==> config.mk <==
export PLATFORM = ihp-sg13g2
export DESIGN_NAME = cp0_ctrl
export DESIGN_NICKNAME = d
export VERILOG_FILES = /design/src/rtl/cp0_ctrl.sv
export SDC_FILE = /design/constraint.sdc
export NUM_CORES = 1
export LEC_CHECK = 0
export ABC_AREA = 1
export BUFFER_PORTS_ARGS = -buffer_cell sg13g2_buf_2
export CORE_ASPECT_RATIO = 1.25
export CORE_UTILIZATION = 50
export DETAILED_ROUTE_END_ITERATION = 16
export PLACE_DENSITY = 0.79
export REMOVE_ABC_BUFFERS = 1
export SETUP_SLACK_MARGIN = 0.3
export SYNTH_ARGS = -nofsm -noshare
export SYNTH_HDL_FRONTEND = slang
export SYNTH_SLANG_ARGS = --single-unit
==> constraint.sdc <==
create_clock -name clk -period 1.3 [get_ports clk]
set_input_delay 0.065 -clock clk [delete_from_list [all_inputs] [get_ports clk]]
set_output_delay 0.065 -clock clk [all_outputs]
set_load 0.03 [all_outputs]
==> src/rtl/cp0_ctrl.sv <==
// Coprocessor 0 for the multi-cycle MIPS core: Status/Cause/EPC with the 5-bit Status shift-stack.
// Optional Count/Compare timer is built when CP0_TIMER_EN is defined.
module cp0_ctrl #(
  parameter logic [31:0] EXC_VECTOR   = 32'h0000_0004,
  parameter logic [31:0] STATUS_RESET = 32'h0000_000F
) (
  input  logic        clk,
  input  logic        reset,
  input  logic        mfc0,
  input  logic        mtc0,
  input  logic [31:0] pc,
  input  logic [4:0]  rd,
  input  logic [31:0] wdata,
  input  logic        exception,
  input  logic        eret,
  input  logic [4:0]  cause,
  output logic [31:0] rdata,
  output logic [31:0] status,
  output logic [31:0] exc_addr,
  output logic        timer_irq
);

  localparam logic [4:0] REG_COUNT   = 5'd9;
  localparam logic [4:0] REG_COMPARE = 5'd11;
  localparam logic [4:0] REG_STATUS  = 5'd12;
  localparam logic [4:0] REG_CAUSE   = 5'd13;
  localparam logic [4:0] REG_EPC     = 5'd14;

  localparam logic [4:0] EXC_SYSCALL = 5'd8;
  localparam logic [4:0] EXC_BREAK   = 5'd9;
  localparam logic [4:0] EXC_TEQ     = 5'd13;

  logic [31:0] status_q, status_d;
  logic [31:0] cause_q, cause_d;
  logic [31:0] epc_q, epc_d;

  logic mask_ok;
  logic accept;
  logic do_eret;

  always_comb begin
    case (cause)
      EXC_SYSCALL: mask_ok = status_q[1];
      EXC_BREAK:   mask_ok = status_q[2];
      EXC_TEQ:     mask_ok = status_q[3];
      default:     mask_ok = 1'b1;
    endcase
  end

  assign accept  = exception & status_q[0] & mask_ok;
  // Any exception request, accepted or not, suppresses a concurrent eret.
  assign do_eret = eret & ~exception;

  assign status   = status_q;
  assign exc_addr = do_eret ? epc_q : EXC_VECTOR;

`ifdef CP0_TIMER_EN
  logic [31:0] count_q, count_d;
  logic [31:0] compare_q, compare_d;

  always_comb begin
    count_d   = count_q + 32'd1;
    compare_d = compare_q;
    if (mtc0 && rd == REG_COUNT)   count_d   = wdata;
    if (mtc0 && rd == REG_COMPARE) compare_d = wdata;
  end

  always_ff @(posedge clk) begin
    if (reset) begin
      count_q   <= 32'h0;
      compare_q <= 32'h0;
    end else begin
      count_q   <= count_d;
      compare_q <= compare_d;
    end
  end

  assign timer_irq = cause_q[15] & status_q[15] & status_q[0];
`else
  assign timer_irq = 1'b0;
`endif

  always_comb begin
    status_d = status_q;
    cause_d  = cause_q;
    epc_d    = epc_q;
    if (accept) begin
      status_d     = {status_q[26:0], 5'b0};
      cause_d[6:2] = cause;
      epc_d        = pc;
    end else begin
      if (do_eret)
        status_d = {5'b0, status_q[31:5]};
      else if (mtc0 && rd == REG_STATUS)
        status_d = wdata;
      if (mtc0 && rd == REG_CAUSE) cause_d[9:8] = wdata[9:8];
      if (mtc0 && rd == REG_EPC)   epc_d = wdata;
    end
`ifdef CP0_TIMER_EN
    // Pending timer bit is sticky; a Compare write in the same cycle clears it.
    if (count_q == compare_q && compare_q != 32'h0) cause_d[15] = 1'b1;
    if (mtc0 && rd == REG_COMPARE) cause_d[15] = 1'b0;
`endif
  end

  always_ff @(posedge clk) begin
    if (reset) begin
      status_q <= STATUS_RESET;
      cause_q  <= 32'h0;
      epc_q    <= 32'h0;
    end else begin
      status_q <= status_d;
      cause_q  <= cause_d;
      epc_q    <= epc_d;
    end
  end

  always_comb begin
    rdata = 32'h0;
    if (mfc0) begin
      case (rd)
        REG_STATUS:  rdata = status_q;
        REG_CAUSE:   rdata = cause_q;
        REG_EPC:     rdata = epc_q;
`ifdef CP0_TIMER_EN
        REG_COUNT:   rdata = count_q;
        REG_COMPARE: rdata = compare_q;
`endif
        default:     rdata = 32'h0;
      endcase
    end
  end

endmodule

==> ihp-sg13g2_excerpts/config.mk <==
# From ihp-sg13g2/config.mk (excerpt)
# The design's config.mk overrides what is set with ?=.
export DONT_USE_CELLS += \
sg13g2_lgcp_1 \
sg13g2_sighold \
sg13g2_slgcp_1 \
sg13g2_dfrbp_2
export MIN_ROUTING_LAYER    ?= Metal2
export MAX_ROUTING_LAYER    ?= Metal5
==> ihp-sg13g2_excerpts/tech.lef <==
# From ihp-sg13g2/lef/sg13g2_tech.lef (excerpt)
LAYER Metal2
  TYPE ROUTING ;
  DIRECTION VERTICAL ;
  PITCH 0.48 ;
  WIDTH 0.20 ;
END Metal2
LAYER Metal3
  TYPE ROUTING ;
  DIRECTION HORIZONTAL ;
  PITCH 0.42 ;
  WIDTH 0.20 ;
END Metal3
LAYER Metal4
  TYPE ROUTING ;
  DIRECTION VERTICAL ;
  PITCH 0.48 ;
  WIDTH 0.20 ;
END Metal4
LAYER Metal5
  TYPE ROUTING ;
  DIRECTION HORIZONTAL ;
  PITCH 0.42 ;
  WIDTH 0.20 ;
END Metal5
# From ihp-sg13g2/lef/sg13g2_stdcell.lef (excerpt)
SITE CoreSite
  CLASS CORE ;
  SIZE 0.48 BY 3.78 ;
END CoreSite
==> ihp-sg13g2_excerpts/setRC.tcl <==
# From ihp-sg13g2/setRC.tcl (excerpt)
# kohm/um and pF/um, for estimates until the routed wires are extracted.
set_layer_rc -layer Metal2 -resistance 2.53519E-03 -capacitance 1.69121E-04
set_layer_rc -layer Metal3 -resistance 1.54329E-03 -capacitance 1.82832E-04
set_layer_rc -layer Metal4 -resistance 6.31424E-04 -capacitance 1.66454E-04
set_layer_rc -layer Metal5 -resistance 6.84051E-04 -capacitance 8.57431E-05
set_wire_rc -signal -resistance 2.07259E-03 -capacitance 1.73072E-04
set_wire_rc -clock -resistance 2.48603E-03 -capacitance 1.44812E-04
==> ihp-sg13g2_excerpts/cells.lib <==
/* An excerpt, not the whole library; the values are those that the flow read. Cells: for some kinds
   of gate, the type with the most total area after synthesis of run 1. It also covers part of the
   worst setup path after layout of run 1. Delay tables are given for some arcs of that path, cut to
   the rows and columns near its slews and loads. Of an arc's conditions, only those that set its
   delay on the path are kept. Other cells, attributes and tables are omitted. */
/* ihp-sg13g2/lib/sg13g2_stdcell_typ_1p20V_25C.lib */
library (sg13g2_stdcell_typ_1p20V_25C) {
  delay_model : table_lookup;
  capacitive_load_unit (1,pf);
  leakage_power_unit : "1pW";
  time_unit : "1ns";
  voltage_unit : "1V";
  nom_temperature : 25;
  nom_voltage : 1.2;
  operating_conditions (sg13g2_stdcell_typ_1p20V_25C) {
    process : 1;
    temperature : 25;
    voltage : 1.2;
  }
  lu_table_template (TIMING_DELAY_7x7ds1) {
    variable_1 : input_net_transition;
    variable_2 : total_output_net_capacitance;
  }
  cell (sg13g2_a21oi_1) {
    area : 9.072;
    cell_leakage_power : 114.477;
    pin (Y) {
      direction : "output";
      function : "!((A1*A2)+B1)";
      timing () {
        related_pin : "B1";
        timing_sense : negative_unate;
        timing_type : combinational;
        when : "(A1 * !A2)";
        cell_rise (TIMING_DELAY_7x7ds1) {
          index_1 ("0.0186, 0.0966");
          index_2 ("0.001, 0.0234");
          values ( \
            "0.0442518, 0.177882", \
            "0.0714742, 0.213119" \
          );
        }
      }
    }
    pin (A1) {
      direction : "input";
      capacitance : 0.00301392;
      rise_capacitance : 0.00298592;
      fall_capacitance : 0.00304192;
    }
    pin (A2) {
      direction : "input";
      capacitance : 0.00304949;
      rise_capacitance : 0.00309582;
      fall_capacitance : 0.00300316;
    }
    pin (B1) {
      direction : "input";
      capacitance : 0.00287829;
      rise_capacitance : 0.0029488;
      fall_capacitance : 0.00280779;
    }
  }
  cell (sg13g2_buf_1) {
    area : 7.2576;
    pin (X) {
      direction : "output";
      function : "A";
      timing () {
        related_pin : "A";
        timing_sense : positive_unate;
        timing_type : combinational;
        cell_rise (TIMING_DELAY_7x7ds1) {
          index_1 ("0.0186, 0.0966");
          index_2 ("0.001, 0.0234, 0.039");
          values ( \
            "0.0497009, 0.115315, 0.158891", \
            "0.0829743, 0.149228, 0.192875" \
          );
        }
      }
    }
    pin (A) {
      direction : "input";
      capacitance : 0.00226339;
      rise_capacitance : 0.00229273;
      fall_capacitance : 0.00223405;
    }
  }
  cell (sg13g2_buf_4) {
    area : 14.5152;
    pin (X) {
      direction : "output";
      function : "A";
      timing () {
        related_pin : "A";
        timing_sense : positive_unate;
        timing_type : combinational;
        cell_fall (TIMING_DELAY_7x7ds1) {
          index_1 ("0.0186, 0.0966");
          index_2 ("0.001, 0.0936, 0.156");
          values ( \
            "0.0624446, 0.126646, 0.162059", \
            "0.0998451, 0.165055, 0.200625" \
          );
        }
      }
    }
    pin (A) {
      direction : "input";
      capacitance : 0.00370215;
      rise_capacitance : 0.0038592;
      fall_capacitance : 0.00354511;
    }
  }
  cell (sg13g2_dfrbpq_1) {
    area : 48.9888;
    cell_leakage_power : 510.516;
    pin (Q) {
      direction : "output";
      function : "IQ";
    }
    pin (CLK) {
      direction : "input";
      capacitance : 0.00276968;
      rise_capacitance : 0.00296935;
      fall_capacitance : 0.00253673;
    }
    pin (D) {
      direction : "input";
      capacitance : 0.00141962;
      rise_capacitance : 0.00140953;
      fall_capacitance : 0.00142972;
    }
    pin (RESET_B) {
      direction : "input";
      capacitance : 0.00508666;
      rise_capacitance : 0.00509659;
      fall_capacitance : 0.00507838;
    }
    ff (IQ,IQN) {
      clear : "RESET_B'";
      clocked_on : "CLK";
      next_state : "D";
    }
  }
  cell (sg13g2_nand2_2) {
    area : 10.8864;
    pin (Y) {
      direction : "output";
      function : "!(A*B)";
      timing () {
        related_pin : "A";
        timing_sense : negative_unate;
        timing_type : combinational;
        cell_rise (TIMING_DELAY_7x7ds1) {
          index_1 ("0.0186, 0.0966");
          index_2 ("0.001, 0.0468");
          values ( \
            "0.0204448, 0.0866931", \
            "0.0389719, 0.129352" \
          );
        }
      }
    }
    pin (A) {
      direction : "input";
      capacitance : 0.00559162;
      rise_capacitance : 0.00568422;
      fall_capacitance : 0.00549903;
    }
    pin (B) {
      direction : "input";
      capacitance : 0.00571313;
      rise_capacitance : 0.00595231;
      fall_capacitance : 0.00547395;
    }
  }
  cell (sg13g2_nand3_1) {
    area : 9.072;
    pin (Y) {
      direction : "output";
      function : "!(A*B*C)";
      timing () {
        related_pin : "B";
        timing_sense : negative_unate;
        timing_type : combinational;
        cell_fall (TIMING_DELAY_7x7ds1) {
          index_1 ("0.0186, 0.0966");
          index_2 ("0.001, 0.0234, 0.039");
          values ( \
            "0.0533148, 0.188643, 0.281644", \
            "0.0793009, 0.223065, 0.316535" \
          );
        }
      }
    }
    pin (A) {
      direction : "input";
      capacitance : 0.00287977;
      rise_capacitance : 0.00291574;
      fall_capacitance : 0.0028438;
    }
    pin (B) {
      direction : "input";
      capacitance : 0.00300949;
      rise_capacitance : 0.00311491;
      fall_capacitance : 0.00290407;
    }
    pin (C) {
      direction : "input";
      capacitance : 0.00297917;
      rise_capacitance : 0.00310025;
      fall_capacitance : 0.00285809;
    }
  }
  cell (sg13g2_nor3_1) {
    area : 9.072;
    pin (Y) {
      direction : "output";
      function : "!(A+B+C)";
      timing () {
        related_pin : "C";
        timing_sense : negative_unate;
        timing_type : combinational;
        cell_rise (TIMING_DELAY_7x7ds1) {
          index_1 ("0.0186, 0.0966");
          index_2 ("0.001, 0.0234, 0.039");
          values ( \
            "0.05497, 0.255903, 0.392517", \
            "0.079928, 0.28532, 0.42247" \
          );
        }
      }
    }
    pin (A) {
      direction : "input";
      capacitance : 0.00301098;
      rise_capacitance : 0.00297013;
      fall_capacitance : 0.00305182;
    }
    pin (B) {
      direction : "input";
      capacitance : 0.00302226;
      rise_capacitance : 0.00301265;
      fall_capacitance : 0.00303188;
    }
    pin (C) {
      direction : "input";
      capacitance : 0.00289876;
      rise_capacitance : 0.00297618;
      fall_capacitance : 0.00282134;
    }
  }
  cell (sg13g2_o21ai_1) {
    area : 9.072;
    cell_leakage_power : 126.64;
    pin (Y) {
      direction : "output";
      function : "!((A1+A2)*B1)";
      timing () {
        related_pin : "A2";
        timing_sense : negative_unate;
        timing_type : combinational;
        cell_fall (TIMING_DELAY_7x7ds1) {
          index_1 ("0.0186, 0.0966, 0.174");
          index_2 ("0.001, 0.0234, 0.039");
          values ( \
            "0.0393224, 0.133673, 0.19786", \
            "0.0625656, 0.168741, 0.233757", \
            "0.0752713, 0.197652, 0.26575" \
          );
        }
      }
    }
    pin (A1) {
      direction : "input";
      capacitance : 0.00337155;
      rise_capacitance : 0.00346418;
      fall_capacitance : 0.00327892;
    }
    pin (A2) {
      direction : "input";
      capacitance : 0.0033406;
      rise_capacitance : 0.00352754;
      fall_capacitance : 0.00315366;
    }
    pin (B1) {
      direction : "input";
      capacitance : 0.00320963;
      rise_capacitance : 0.00329962;
      fall_capacitance : 0.00311964;
    }
  }
}
# Word-level counts from Yosys, hierarchy flattened
# Cells that the tools add are included.
word_totals:
  reg_bits: 71
  in_bits: 80
  word_cells: 33
op_classes:
  n_eq_ne: 6
  n_mux: 9
  bitwise: 5
  reduce_logical: 8
op_table:
  columns: ["operator", "count"]
  rows:
  - ["$mux 32", 7]
  - ["$pmux 32 s3", 1]
  - ["$eq 5x4->1 const B", 6]
  - ["$reduce_bool 2->1", 2]
  - ["$and 1x1->1", 3]
  - ["$logic_and 1x1->1", 3]
  - ["$pmux 1 s3", 1]
  - ["$reduce_bool 3->1", 1]
  - ["$not 1->1", 2]
  - ["$reduce_and 2->1", 1]
  - ["$reduce_or 2->1", 1]

# Depth between registers and ports, before layout
# Gate-level depths: netlist of run 1.
depth:
  depth_word: 5
  depth_mapped: 12
  depth_no_buf: 11

# Worst setup path after synthesis of run 1
# No wires, ideal clock.
synth_timing:
  path_kind: "register to register"
  from: "reg status_q[1], in the netlist status[1]"
  to: "reg cause_q[8]"
  setup_ns: 0.120
  arrival_ns: 0.930
  path_slack_ns: 0.250
  path_stages_with_launch: 11
  path_buffers: 2
  period_less_slack_ns: 1.050
  cell_sequence: "dfrbpq_1 nor2_1 nand2b_1 nand2_1 nand2_1 nand2_2 buf_4 buf_8 and3_1 nor2_1 nor2_1"
synth_between:
  elab_chain_cells: 4
synth_rtl:
  columns: ["element", "line_no", "text"]
  rows:
  - ["start: declaration", "33", "logic [31:0] status_q, status_d;"]
  - ["start signal: assignment", "112", "status_q <= status_d;"]
  - ["$pmux 1 s3", "42", "case (cause)"]
  - ["$and 1x1->1", "50", "assign accept = exception & status_q[0] & mask_ok;"]
  - ["$not 1->1 (no source line)", null, null]
  - ["$reduce_and 2->1 (no source line)", null, null]
  - ["end signal: assignment", "113", "cause_q <= cause_d;"]
  - ["end: declaration", "34", "logic [31:0] cause_q, cause_d;"]
# Every way passes these cells.
# A chain may end at the register's enable or synchronous reset.

# Final worst setup path of run 1
layout_timing:
  from: "in rd[3]"
  to: "reg status_q[8], in the netlist status[8]"
layout_between:
  elab_chain_cells: 3
layout_rtl:
  columns: ["element", "line_no", "text"]
  rows:
  - ["start: declaration", "12", "input logic [4:0] rd,"]
  - ["$eq 5x4->1", "94", "else if (mtc0 && rd == REG_STATUS)"]
  - ["$logic_and 1x1->1", "94", null]
  - ["$reduce_bool 3->1 (no source line)", null, null]
# Every way passes these cells.

# Cells and area after synthesis of run 1, for the excerpt's cell types
synth_cells_by_type:
  columns: ["cell_type", "count", "area_um2"]
  rows:
  - ["dfrbpq_1", 71, 3478.2]
  - ["a21oi_1", 101, 916.3]
  - ["o21ai_1", 83, 753.0]
  - ["nand3_1", 17, 154.2]
  - ["buf_4", 10, 145.2]
  - ["buf_1", 18, 130.6]
  - ["nand2_2", 4, 43.5]
  - ["nor3_1", 1, 9.1]
  - ["types not in the excerpt (20)", 311, 2724.0]
  - ["total", 616, 8354.1]

# Worst setup path after layout of run 1, arc by arc
# Extracted parasitics: loads include the wires, and delays are computed at the effective capacitance, not at the whole load.
layout_path_start:
  path_kind: "input to register"
  port_arrival_ns: 0.0650
layout_arcs:
  columns: ["cell_type", "pins", "edges", "input_wire_delay_ns", "input_slew_ns", "fanout", "load_cap_pF", "cell_delay_ns"]
  rows:
  - ["buf_2", "A to X", "rise to rise", 0.0000, 0.0001, 2, 0.0151, 0.0687]
  - ["nand3_1", "B to Y", "rise to fall", 0.0001, 0.0404, 2, 0.0109, 0.1216]
  - ["buf_1", "A to X", "fall to fall", 0.0001, 0.1108, 1, 0.0064, 0.1027]
  - ["buf_1", "A to X", "fall to fall", 0.0001, 0.0316, 1, 0.0106, 0.0818]
  - ["buf_1", "A to X", "fall to fall", 0.0002, 0.0417, 1, 0.0108, 0.0866]
  - ["buf_1", "A to X", "fall to fall", 0.0002, 0.0425, 1, 0.0065, 0.0763]
  - ["nor3_1", "C to Y", "fall to rise", 0.0001, 0.0299, 1, 0.0095, 0.1353]
  - ["nor2b_2", "A to Y", "rise to fall", 0.0002, 0.1532, 3, 0.0187, 0.0856]
  - ["buf_4", "A to X", "fall to fall", 0.0002, 0.0604, 4, 0.0280, 0.1011]
  - ["nand2_2", "A to Y", "fall to rise", 0.0004, 0.0359, 3, 0.0338, 0.0757]
  - ["buf_8", "A to X", "rise to rise", 0.0004, 0.0955, 2, 0.0271, 0.1033]
  - ["buf_1", "A to X", "rise to rise", 0.0003, 0.0297, 3, 0.0163, 0.0992]
  - ["o21ai_1", "A2 to Y", "rise to fall", 0.0001, 0.0740, 1, 0.0079, 0.0875]
  - ["a21oi_1", "B1 to Y", "fall to rise", 0.0001, 0.0720, 1, 0.0091, 0.1130]
layout_path_end:
  arrival_ns: 1.4061
  t_required_ns: 1.4540
  path_slack_ns: 0.0479

==> results of run 1 <==
-- registers in the layout, summed over array words and instances (netlist names) --
signal   count
epc_q       32
status      32
cause_q      7
-- routing by layer --
metal | routed length, µm | share of wire
Metal2 | 17400 | 0.46
Metal3 | 14000 | 0.37
Metal4 | 6480 | 0.17
Metal5 | 161 | 0.0042
-- power by group --
part | switching [mW] | internal (mW)
Combinational | 0.827 | 0.802
Sequential | 0.153 | 3.19
Clock | 0.900 | 1.86
Total | 1.88 | 5.86
-- timing repair --
| action | in CTS | in global routing |
|---|---|---|
| setup endpoints to repair | 106 | 120 |
| hold endpoints to repair | 36 | 0 |
| setup buffers | 22 | 29 |
| pin swaps | 19 | 49 |
| gates resized for setup | 102 | 141 |
| hold buffers | 63 | 0 |
-- layout by cell type (no fill, tap or decap), drive strengths merged --
master,synthesis,routed
a22oi,32,32
tiehi,1,71
nor2b,48,48
o21ai,83,83
a21oi,102,102
nor2,58,58
dlygate4sd3,0,63
buf,51,335
dfrbpq,71,71
and3,1,1
tielo,1,1
mux2,12,12
or2,1,1
nand2b,9,9
nand2,97,97
inv,28,37
nand4,2,2
nand3,17,17
nor3,2,2
-- critical path: cells and delay by family --
family	cells	cell delay, ns
AOI/OAI and AO/OA	2	0.20
and+or+nand+nor	4	0.43
buffers and inverters	8	0.72
-- worst max path at each step --
stage	start	endpoint	slack, ns
after floorplan	exception	status[27]	-0.87
after global placement	status[0]	epc_q[12]	0.14
after detailed placement	cause[4]	epc_q[18]	0.08
after CTS	rd[1]	rdata[6]	0.23
after global routing	rd[3]	status[11]	-0.02
final	rd[3]	status[8]	0.05
-- metrics by stage --
stage	hold slack [ns]	setup slack [ns]	std cells
6_report	0.0319	0.0479	1042
5_1_grt	0.0105	-0.0190	1042
4_1_cts	0.00209	0.233	1013
3_5_place_dp	0.243	0.0825	902
3_3_place_gp	0.247	0.143	902
2_1_floorplan	0.121	-0.866	635
-- cell type report --
type,instances,share of cell area
Clock buffer,17,0.0509
Inverter,28,0.0122
Multi-Input combinational cell,464,0.304
Clock inverter,9,0.00333
Tie cell,72,0.0355
Timing Repair Buffer,381,0.357
Sequential cell,71,0.237
-- logic make-up after synthesis --
kind of cell           after synthesis  synth area share
DFF                                 71             0.416
buffers and inverters               79            0.0860
other                                2           0.00174
muxes                               12            0.0261
AOI/OAI and AO/OA                  217             0.243
and+or+nand+nor                    235             0.227
==> flow_metrics.env, run 1 <==
export IMPL_grtUsageTotal=0.143
export IMPL_start_util=0.519
export IMPL_r2r_cells=9
export IMPL_clk_pin_slew_ns=0.03
export IMPL_max_freq_mhz=799
export IMPL_cp_slowest_cell="nor3_1"
export IMPL_ys_seq_area_frac=0.416
export IMPL_diodes=0
export IMPL_violations="fanout limit"
export IMPL_grt_max_degree=17
export IMPL_grt_use_metal2=0.388
export IMPL_antenna_left=0
export IMPL_ys_ff_latch=71
export IMPL_critical_path_arrival_ns=1.41
export IMPL_required_ns=1.45
export IMPL_ioPinCount=177
export IMPL_rows=37
export IMPL_r2r_setup_slack_ns=0.06
export IMPL_crit_path_max_fanout=4
export IMPL_grt_busiest_layer="Metal2"
export IMPL_p_per_area_nw_per_um2=526
export IMPL_synth_top_cell_area_share=0.416
export IMPL_synthCells=616
export IMPL_worstHoldPathCells=3
export IMPL_cpMostUsedCell="buf_1"
export IMPL_synth_common_cells="101 x a21oi_1, 93 x nand2_1, 83 x o21ai_1, 71 x dfrbpq_1, 56 x nor2_1"
export IMPL_crit_path_max_incr_delay_ns=0.14
export IMPL_synth_top_cells_by_area="dfrbpq_1 42%, a21oi_1 11%, o21ai_1 9.0%, nand2_1 8.1%, nor2b_1 5.0%"
export IMPL_insertion_delay_ns=0.30
export IMPL_r2r_end="status[13]"
export IMPL_use_metal3=0.192
export IMPL_multi_input_area_um2=4470
export IMPL_synth_most_common_cell="a21oi_1"
export IMPL_ys_warnings_count=1
export IMPL_place_gp_congestion=0.548
export IMPL_fin_area_um2=14700
export IMPL_drive_above_1_share=0.359
export IMPL_hpwl_mm=19.3
export IMPL_use_metal4=0.0150
export IMPL_startpoint_type="primary input"
export IMPL_worstSetupPathType="in -> reg"
export IMPL_vdd_drop_max_uv=9280
export IMPL_seqCellArea_um2=3490
export IMPL_die_y_um=180
export IMPL_wl_mm=38.1
export IMPL_cts_tree="done"
export IMPL_grt_pass1_wl_mm=43.4
export IMPL_cts_buffer_depth=2
export IMPL_drv_slew=0
export IMPL_cts_buffers=17
export IMPL_drt_vias_per_instance=6.85
export IMPL_portBuffers=175
export IMPL_synthesis_area_um2=8360
export IMPL_wire_per_inst_um=36.5
export IMPL_grt_ovfl_total=0
export IMPL_endpoint_kind="register"
export IMPL_crit_chain="buf_2, nand3_1, buf_1, buf_1, buf_1, buf_1, nor3_1, nor2b_2, buf_4, nand2_2, buf_8, buf_1, o21ai_1, a21oi_1"
export IMPL_avgSynthCellArea_um2=13.6
export IMPL_area_delta_synth_final_pct=76.0
export IMPL_core_um2=16100
export IMPL_fillers=364
export IMPL_fin_nets=1115
export IMPL_drc=0
export IMPL_fin_crit_sh=0.963
export IMPL_utilization=0.913
export IMPL_rsz0062_at_grt="yes"
export IMPL_fin_crit_ns=1.25
export IMPL_cts_sinks=71
export IMPL_leakage_nw=290
export IMPL_drt_iter0_markers=796
export IMPL_synth_distinct_cells=28
export IMPL_dr_pass1_iters=5
export IMPL_drv_fanout=1
export IMPL_status="finished, violations left"
export IMPL_worstHoldPathType="in -> reg"
export IMPL_die_w_um=151
export IMPL_setup_violations=0
export IMPL_antenna_found_initial=0
export IMPL_dieArea_um2=27000
export IMPL_rr_startpoint="status[3]"
export IMPL_synth_largest_area_cell="dfrbpq_1"
export IMPL_hp_start="wdata[30]"
export IMPL_worst_pin_slew_ns=0.292
export IMPL_clock_root_buffer="buf_8"
export IMPL_holdPathEnd="epc_q[30]"
export IMPL_max_cap_violations=0
export IMPL_place_area_um2=10700
export IMPL_hold_viol_final=0
export IMPL_htree_levels=4
export IMPL_num_vias=7138
export IMPL_ys_flop_type="dfrbpq_1"
export IMPL_nWellTaps=0
export IMPL_slew_headroom=0.883
export IMPL_finalClockSkew_ns=0.0129
export IMPL_p_total_mw=7.74
export IMPL_tns_ns=0
export IMPL_grt_pass1_vias=5916
No activity file was read; power rests on OpenSTA's default activity.
==> run 2: changes to the inputs <==
Settings changed: CORE_MARGIN set to 20.
==> flow_metrics.env, run 2 (synthesis gave the netlist of run 1 again) <==
export IMPL_antenna_left=0
export IMPL_status="finished, violations left"
export IMPL_finalClockSkew_ns=0.00292
export IMPL_endpoint_kind="register"
export IMPL_vdd_drop_max_uv=8750
export IMPL_r2r_cells=10
export IMPL_p_total_mw=7.46
export IMPL_drt_vias_per_instance=6.47
export IMPL_diodes=0
export IMPL_dieArea_um2=28700
export IMPL_use_metal4=0.00625
export IMPL_worst_pin_slew_ns=0.242
export IMPL_rows=37
export IMPL_nWellTaps=0
export IMPL_grtUsageTotal=0.130
export IMPL_cp_slowest_cell="dfrbpq_1"
export IMPL_clock_root_buffer="buf_8"
export IMPL_final_cell_mix="197 x buf_2, 84 x a21oi_1, 83 x o21ai_1, 80 x nand2_1, 71 x tiehi"
export IMPL_crit_cells=10
export IMPL_rsz0062_at_grt="yes"
export IMPL_max_freq_mhz=826
export IMPL_grt_busiest_layer="Metal2"
export IMPL_fin_nets=1104
export IMPL_p_sw_frac=0.229
export IMPL_power_frac_comb=0.194
export IMPL_seqPwrFrac=0.446
export IMPL_ioPinCount=177
export IMPL_portBuffers=175
export IMPL_crit_path_max_incr_delay_ns=0.18
export IMPL_cp_top_family="simple AND/OR/NAND/NOR gates"
export IMPL_clk_pin_slew_ns=0.03
export IMPL_crit_path_max_fanout=7
export IMPL_violations="fanout limit"
export IMPL_htree_levels=4
export IMPL_intPower_mw=5.76
export IMPL_drc=0
export IMPL_worstHoldPathType="in -> reg"
export IMPL_antenna_found_initial=0
export IMPL_hpwl_mm=19.5
export IMPL_wire_per_inst_um=32.4
export IMPL_required_ns=1.47
export IMPL_dr_pass1_iters=4
export IMPL_critical_path_arrival_ns=1.38
export IMPL_setup_violations=0
export IMPL_fin_crit_sh=0.931
export IMPL_insertion_delay_ns=0.29
export IMPL_startpoint_type="register"
export IMPL_critPathBufInv=2
export IMPL_worstSetupPathType="reg -> reg"
export IMPL_slew_headroom=0.904
export IMPL_max_cap_violations=0
export IMPL_use_metal3=0.173
export IMPL_drt_iter0_markers=639
export IMPL_die_w_um=156
export IMPL_place_gp_congestion=0.556
export IMPL_grt_pass1_vias=5700
export IMPL_cts_sinks=71
export IMPL_drv_fanout=1
export IMPL_worstHoldPathCells=3
export IMPL_p_per_area_nw_per_um2=533
export IMPL_r2r_setup_slack_ns=0.09
export IMPL_netSwitchingPower_mw=1.71
export IMPL_final_common_cell="buf_2"
export IMPL_area_delta_synth_final_pct=67.6
export IMPL_cts_buffers=17
export IMPL_grt_use_metal2=0.363
export IMPL_core_um2=16100
export IMPL_p_clk_frac=0.360
export IMPL_grt_pass1_wl_mm=41.5
export IMPL_leakage_nw=305
export IMPL_die_y_um=185
export IMPL_start_util=0.519
export IMPL_cpMostUsedCell="nand2_2"
export IMPL_cts_buffer_depth=2
export IMPL_hold_viol_final=0
export IMPL_wl_mm=33.4
export IMPL_grt_ovfl_total=0
export IMPL_crit_chain="nor2_2, nand2b_1, nand2_2, nand2_2, nand2_2, buf_8, buf_1, nand2_2, o21ai_1, a21oi_1"
export IMPL_fin_crit_ns=1.21
export IMPL_cts_tree="done"
export IMPL_utilization=0.869
export IMPL_drv_slew=0
export IMPL_drive_above_1_share=0.317
export IMPL_num_vias=6670
export IMPL_grt_max_degree=17
## run 2: cell count changes in the layout (fill, tap and decap cells not counted), moves of 9 or more
cell	before	now
a21oi_1	68	84
a21oi_2	34	18
buf_8	49	39
buf_2	188	197
nand2_1	71	80
nand2_2	26	17
## run 2: what timing repair did
item                                    in CTS  in global routing
pin swaps                                   14                 24
endpoints found under the setup margin      98                110
gates cloned                                 0                  0
endpoints found under the hold margin       40                  0
setup buffers                               22                 20
gates resized for setup                     75                 89
hold buffers                                64                  0
## run 2: layer usage
layer   wire length, µm  vias up
Metal1                -     2907
Metal2            16800     3154
Metal3            12200      589
Metal4             4150       20
Metal5              149        -
## run 2: area by class of cell
cell class	count	area, µm²
clock buffers	17	749
clock inverters	9	49.0
fillers	462	2100
inverters	28	180
multi-input cells	464	4320
flip-flops and latches	71	3480
tie cells	72	523
repair buffers	370	4710
## run 2: tightest hold or removal path: stages
cell	delay [ns]
buf_2	0.06
o21ai_1	0.08
a21oi_1	0.04
## run 2: final timing paths
path,start,to
worst max-delay path,status[1],epc_q[30]
worst min-delay path,pc[20],epc_q[20]
worst max register to register,status[1],epc_q[30]
worst min register to register,cause_q[5],cause_q[5]
## run 2: power groups by stage
stage | registers [mW] | clock network, mW | logic (mW)
final | 3.33 | 2.69 | 1.45
after floorplan | 3.37 | 0 | 0.470
after global placement | 3.33 | 0 | 0.914
after detailed placement | 3.33 | 0 | 0.935
after global routing | 3.34 | 2.78 | 1.52
after CTS | 3.31 | 2.67 | 1.19
## run 2: through the flow
step	area, µm²	worst slack [ns]	instances	TNS, ns	hold WS [ns]
after detailed placement	10700	0.108	899	0	0.247
after global routing	14000	0.0341	1031	0	0.0230
after global placement	10700	0.135	899	0	0.244
final	14000	0.0897	1031	0	0.0226
after CTS	13200	0.224	1011	0	0.000604
after floorplan	8310	-0.866	635	-49.99	0.121
==> run 3: changes to the inputs <==
Settings changed: CORE_ASPECT_RATIO 1.25 to not set.
==> flow_metrics.env, run 3 (synthesis gave the netlist of run 1 again) <==
export IMPL_place_gp_congestion=0.584
export IMPL_wl_mm=34.0
export IMPL_drv_slew=0
export IMPL_drive_above_1_share=0.343
export IMPL_grt_max_degree=17
export IMPL_ioPinCount=177
export IMPL_dr_pass1_iters=5
export IMPL_p_per_area_nw_per_um2=458
export IMPL_p_total_mw=6.51
export IMPL_endpoint_kind="register"
export IMPL_htree_levels=4
export IMPL_dieArea_um2=28700
export IMPL_routedLengthmetal2_mm=16.4
export IMPL_drc=0
export IMPL_portBuffers=175
export IMPL_num_vias=6810
export IMPL_highest_layer="Metal5"
export IMPL_metal3_length_mm=13.2
export IMPL_wire_per_inst_um=32.3
export IMPL_area_delta_synth_final_pct=70.3
export IMPL_worst_pin_slew_ns=0.319
export IMPL_violations="fanout limit"
export IMPL_hold_ws_ns=0.0599
export IMPL_grtUsageTotal=0.138
export IMPL_diodes=0
export IMPL_worstSetupStartpoint="status[3]"
export IMPL_vdd_drop_max_uv=8580
export IMPL_max_cap_violations=0
export IMPL_hpwl_mm=20.2
export IMPL_cts_sinks=71
export IMPL_r2r_end="status[24]"
export IMPL_fin_crit_sh=0.945
export IMPL_dr_wl_metal4_mm=4.34
export IMPL_clock_root_buffer="buf_4"
export IMPL_startpoint_type="register"
export IMPL_leakage_nw=287
export IMPL_final_common_cell="buf_2"
export IMPL_drv_fanout=1
export IMPL_fin_nets=1127
export IMPL_die_y_um=169
export IMPL_crit_end="status[24]"
export IMPL_antenna_left=0
export IMPL_utilization=0.887
export IMPL_required_ns=1.49
export IMPL_setup_violations=0
export IMPL_drt_iter0_markers=628
export IMPL_cpMostUsedCell="nand2_2"
export IMPL_worstHoldPathCells=4
export IMPL_rows=33
export IMPL_crit_path_max_fanout=4
export IMPL_rsz0062_at_grt="yes"
export IMPL_antenna_found_initial=0
export IMPL_r2r_setup_slack_ns=0.07
export IMPL_clk_pin_slew_ns=0.04
export IMPL_rr_startpoint="status[3]"
export IMPL_cp_slowest_cell="dfrbpq_2"
export IMPL_worstHoldPathType="in -> reg"
export IMPL_grt_ovfl_total=0
export IMPL_grt_pass1_wl_mm=44.0
export IMPL_drt_vias_per_instance=6.46
export IMPL_critical_path_arrival_ns=1.42
export IMPL_worstSetupPathType="reg -> reg"
export IMPL_start_util=0.521
export IMPL_nWellTaps=0
export IMPL_status="finished, violations left"
export IMPL_fillers=471
export IMPL_r2r_cells=11
export IMPL_cts_buffer_depth=2
export IMPL_crit_path_max_incr_delay_ns=0.20
export IMPL_core_um2=16000
export IMPL_insertion_delay_ns=0.34
export IMPL_grt_pass1_vias=5983
export IMPL_slew_headroom=0.873
export IMPL_finalClockSkew_ns=0.00352
export IMPL_fin_crit_ns=1.23
export IMPL_hold_viol_final=0
export IMPL_cts_buffers=17
export IMPL_max_freq_mhz=814
export IMPL_die_w_um=169
export IMPL_final_cell_mix="189 x buf_2, 86 x a21oi_1, 83 x o21ai_1"
export IMPL_cts_tree="done"
export IMPL_crit_chain="nand2_1, nor2b_2, nand2_2, nand2_2, buf_8, buf_16, buf_2, nand3_1, nand2_2, nor2b_1, nor2_1"
-- run 3: changes by cell type in the layout (fill, tap and decap cells not counted), moves of 6 or more --
cell | before | now
buf_1 | 54 | 71
buf_16 | 27 | 19
buf_2 | 197 | 189
buf_8 | 39 | 53
dfrbpq_1 | 68 | 45
dfrbpq_2 | 3 | 26
dlygate4sd3_1 | 64 | 70
nand2_1 | 80 | 71
nand2_2 | 17 | 26
-- run 3: how the worst min path moves through the flow --
stage,from,endpoint,slack (ns)
global placement,reset,status[22],0.24
floorplan,reset,status[17],0.12
global route,mtc0,cause_q[9],0.04
detailed placement,pc[29],epc_q[29],0.24
finish,mtc0,cause_q[9],0.06
CTS,mtc0,cause_q[8],0.01
-- run 3: area by class of cell --
cell class / instances / area [µm²] / share of cell area
sequential: 71 / 3530 / 0.248
clock inverter: 9 / 49.0 / 0.00344
clock buffer: 17 / 392 / 0.0275
multi-input combinational: 464 / 4360 / 0.306
tie: 72 / 523 / 0.0367
inverter: 28 / 176 / 0.0124
timing repair buffer: 393 / 5210 / 0.366
-- run 3: metal layers --
| metal | vias up | GRT usage |
|---|---|---|
| Metal1 | 2942 | - |
| Metal2 | 3232 | 0.365 |
| Metal3 | 625 | 0.198 |
| Metal4 | 11 | 0.00992 |
| Metal5 | - | 0 |
-- run 3: stage by stage --
step	setup slack [ns]	instance area, µm²	setup TNS (ns)	std cells
final	0.0716	14200	0	1054
after detailed placement	0.0869	10700	0	900
after CTS	0.222	13300	0	1031
after global placement	0.141	10700	0	900
after global routing	0.0505	14200	0	1054
after floorplan	-0.866	8310	-49.99	635
-- run 3: timing repair --
action                                  CTS  global route
endpoints found under the setup margin  108           124
endpoints found under the hold margin    46             0
setup buffers                            35            23
pin swaps                                26            42
hold buffers                             70             0
gates resized for setup                 100           124
-- run 3: report_power, final --
part / total [mW] / internal [mW] / switching (mW)
Sequential: 3.34 / 3.20 / 0.138
Combinational: 1.54 / 0.782 / 0.759
Clock: 1.63 / 0.949 / 0.682
Total: 6.51 / 4.93 / 1.58
-- run 3: worst max-delay path: cells and delay by family, from the launching register on --
kind	cells	cell delay [ns]
DFF	1	0.20
buffers and inverters	3	0.26
and+or+nand+nor	8	0.64
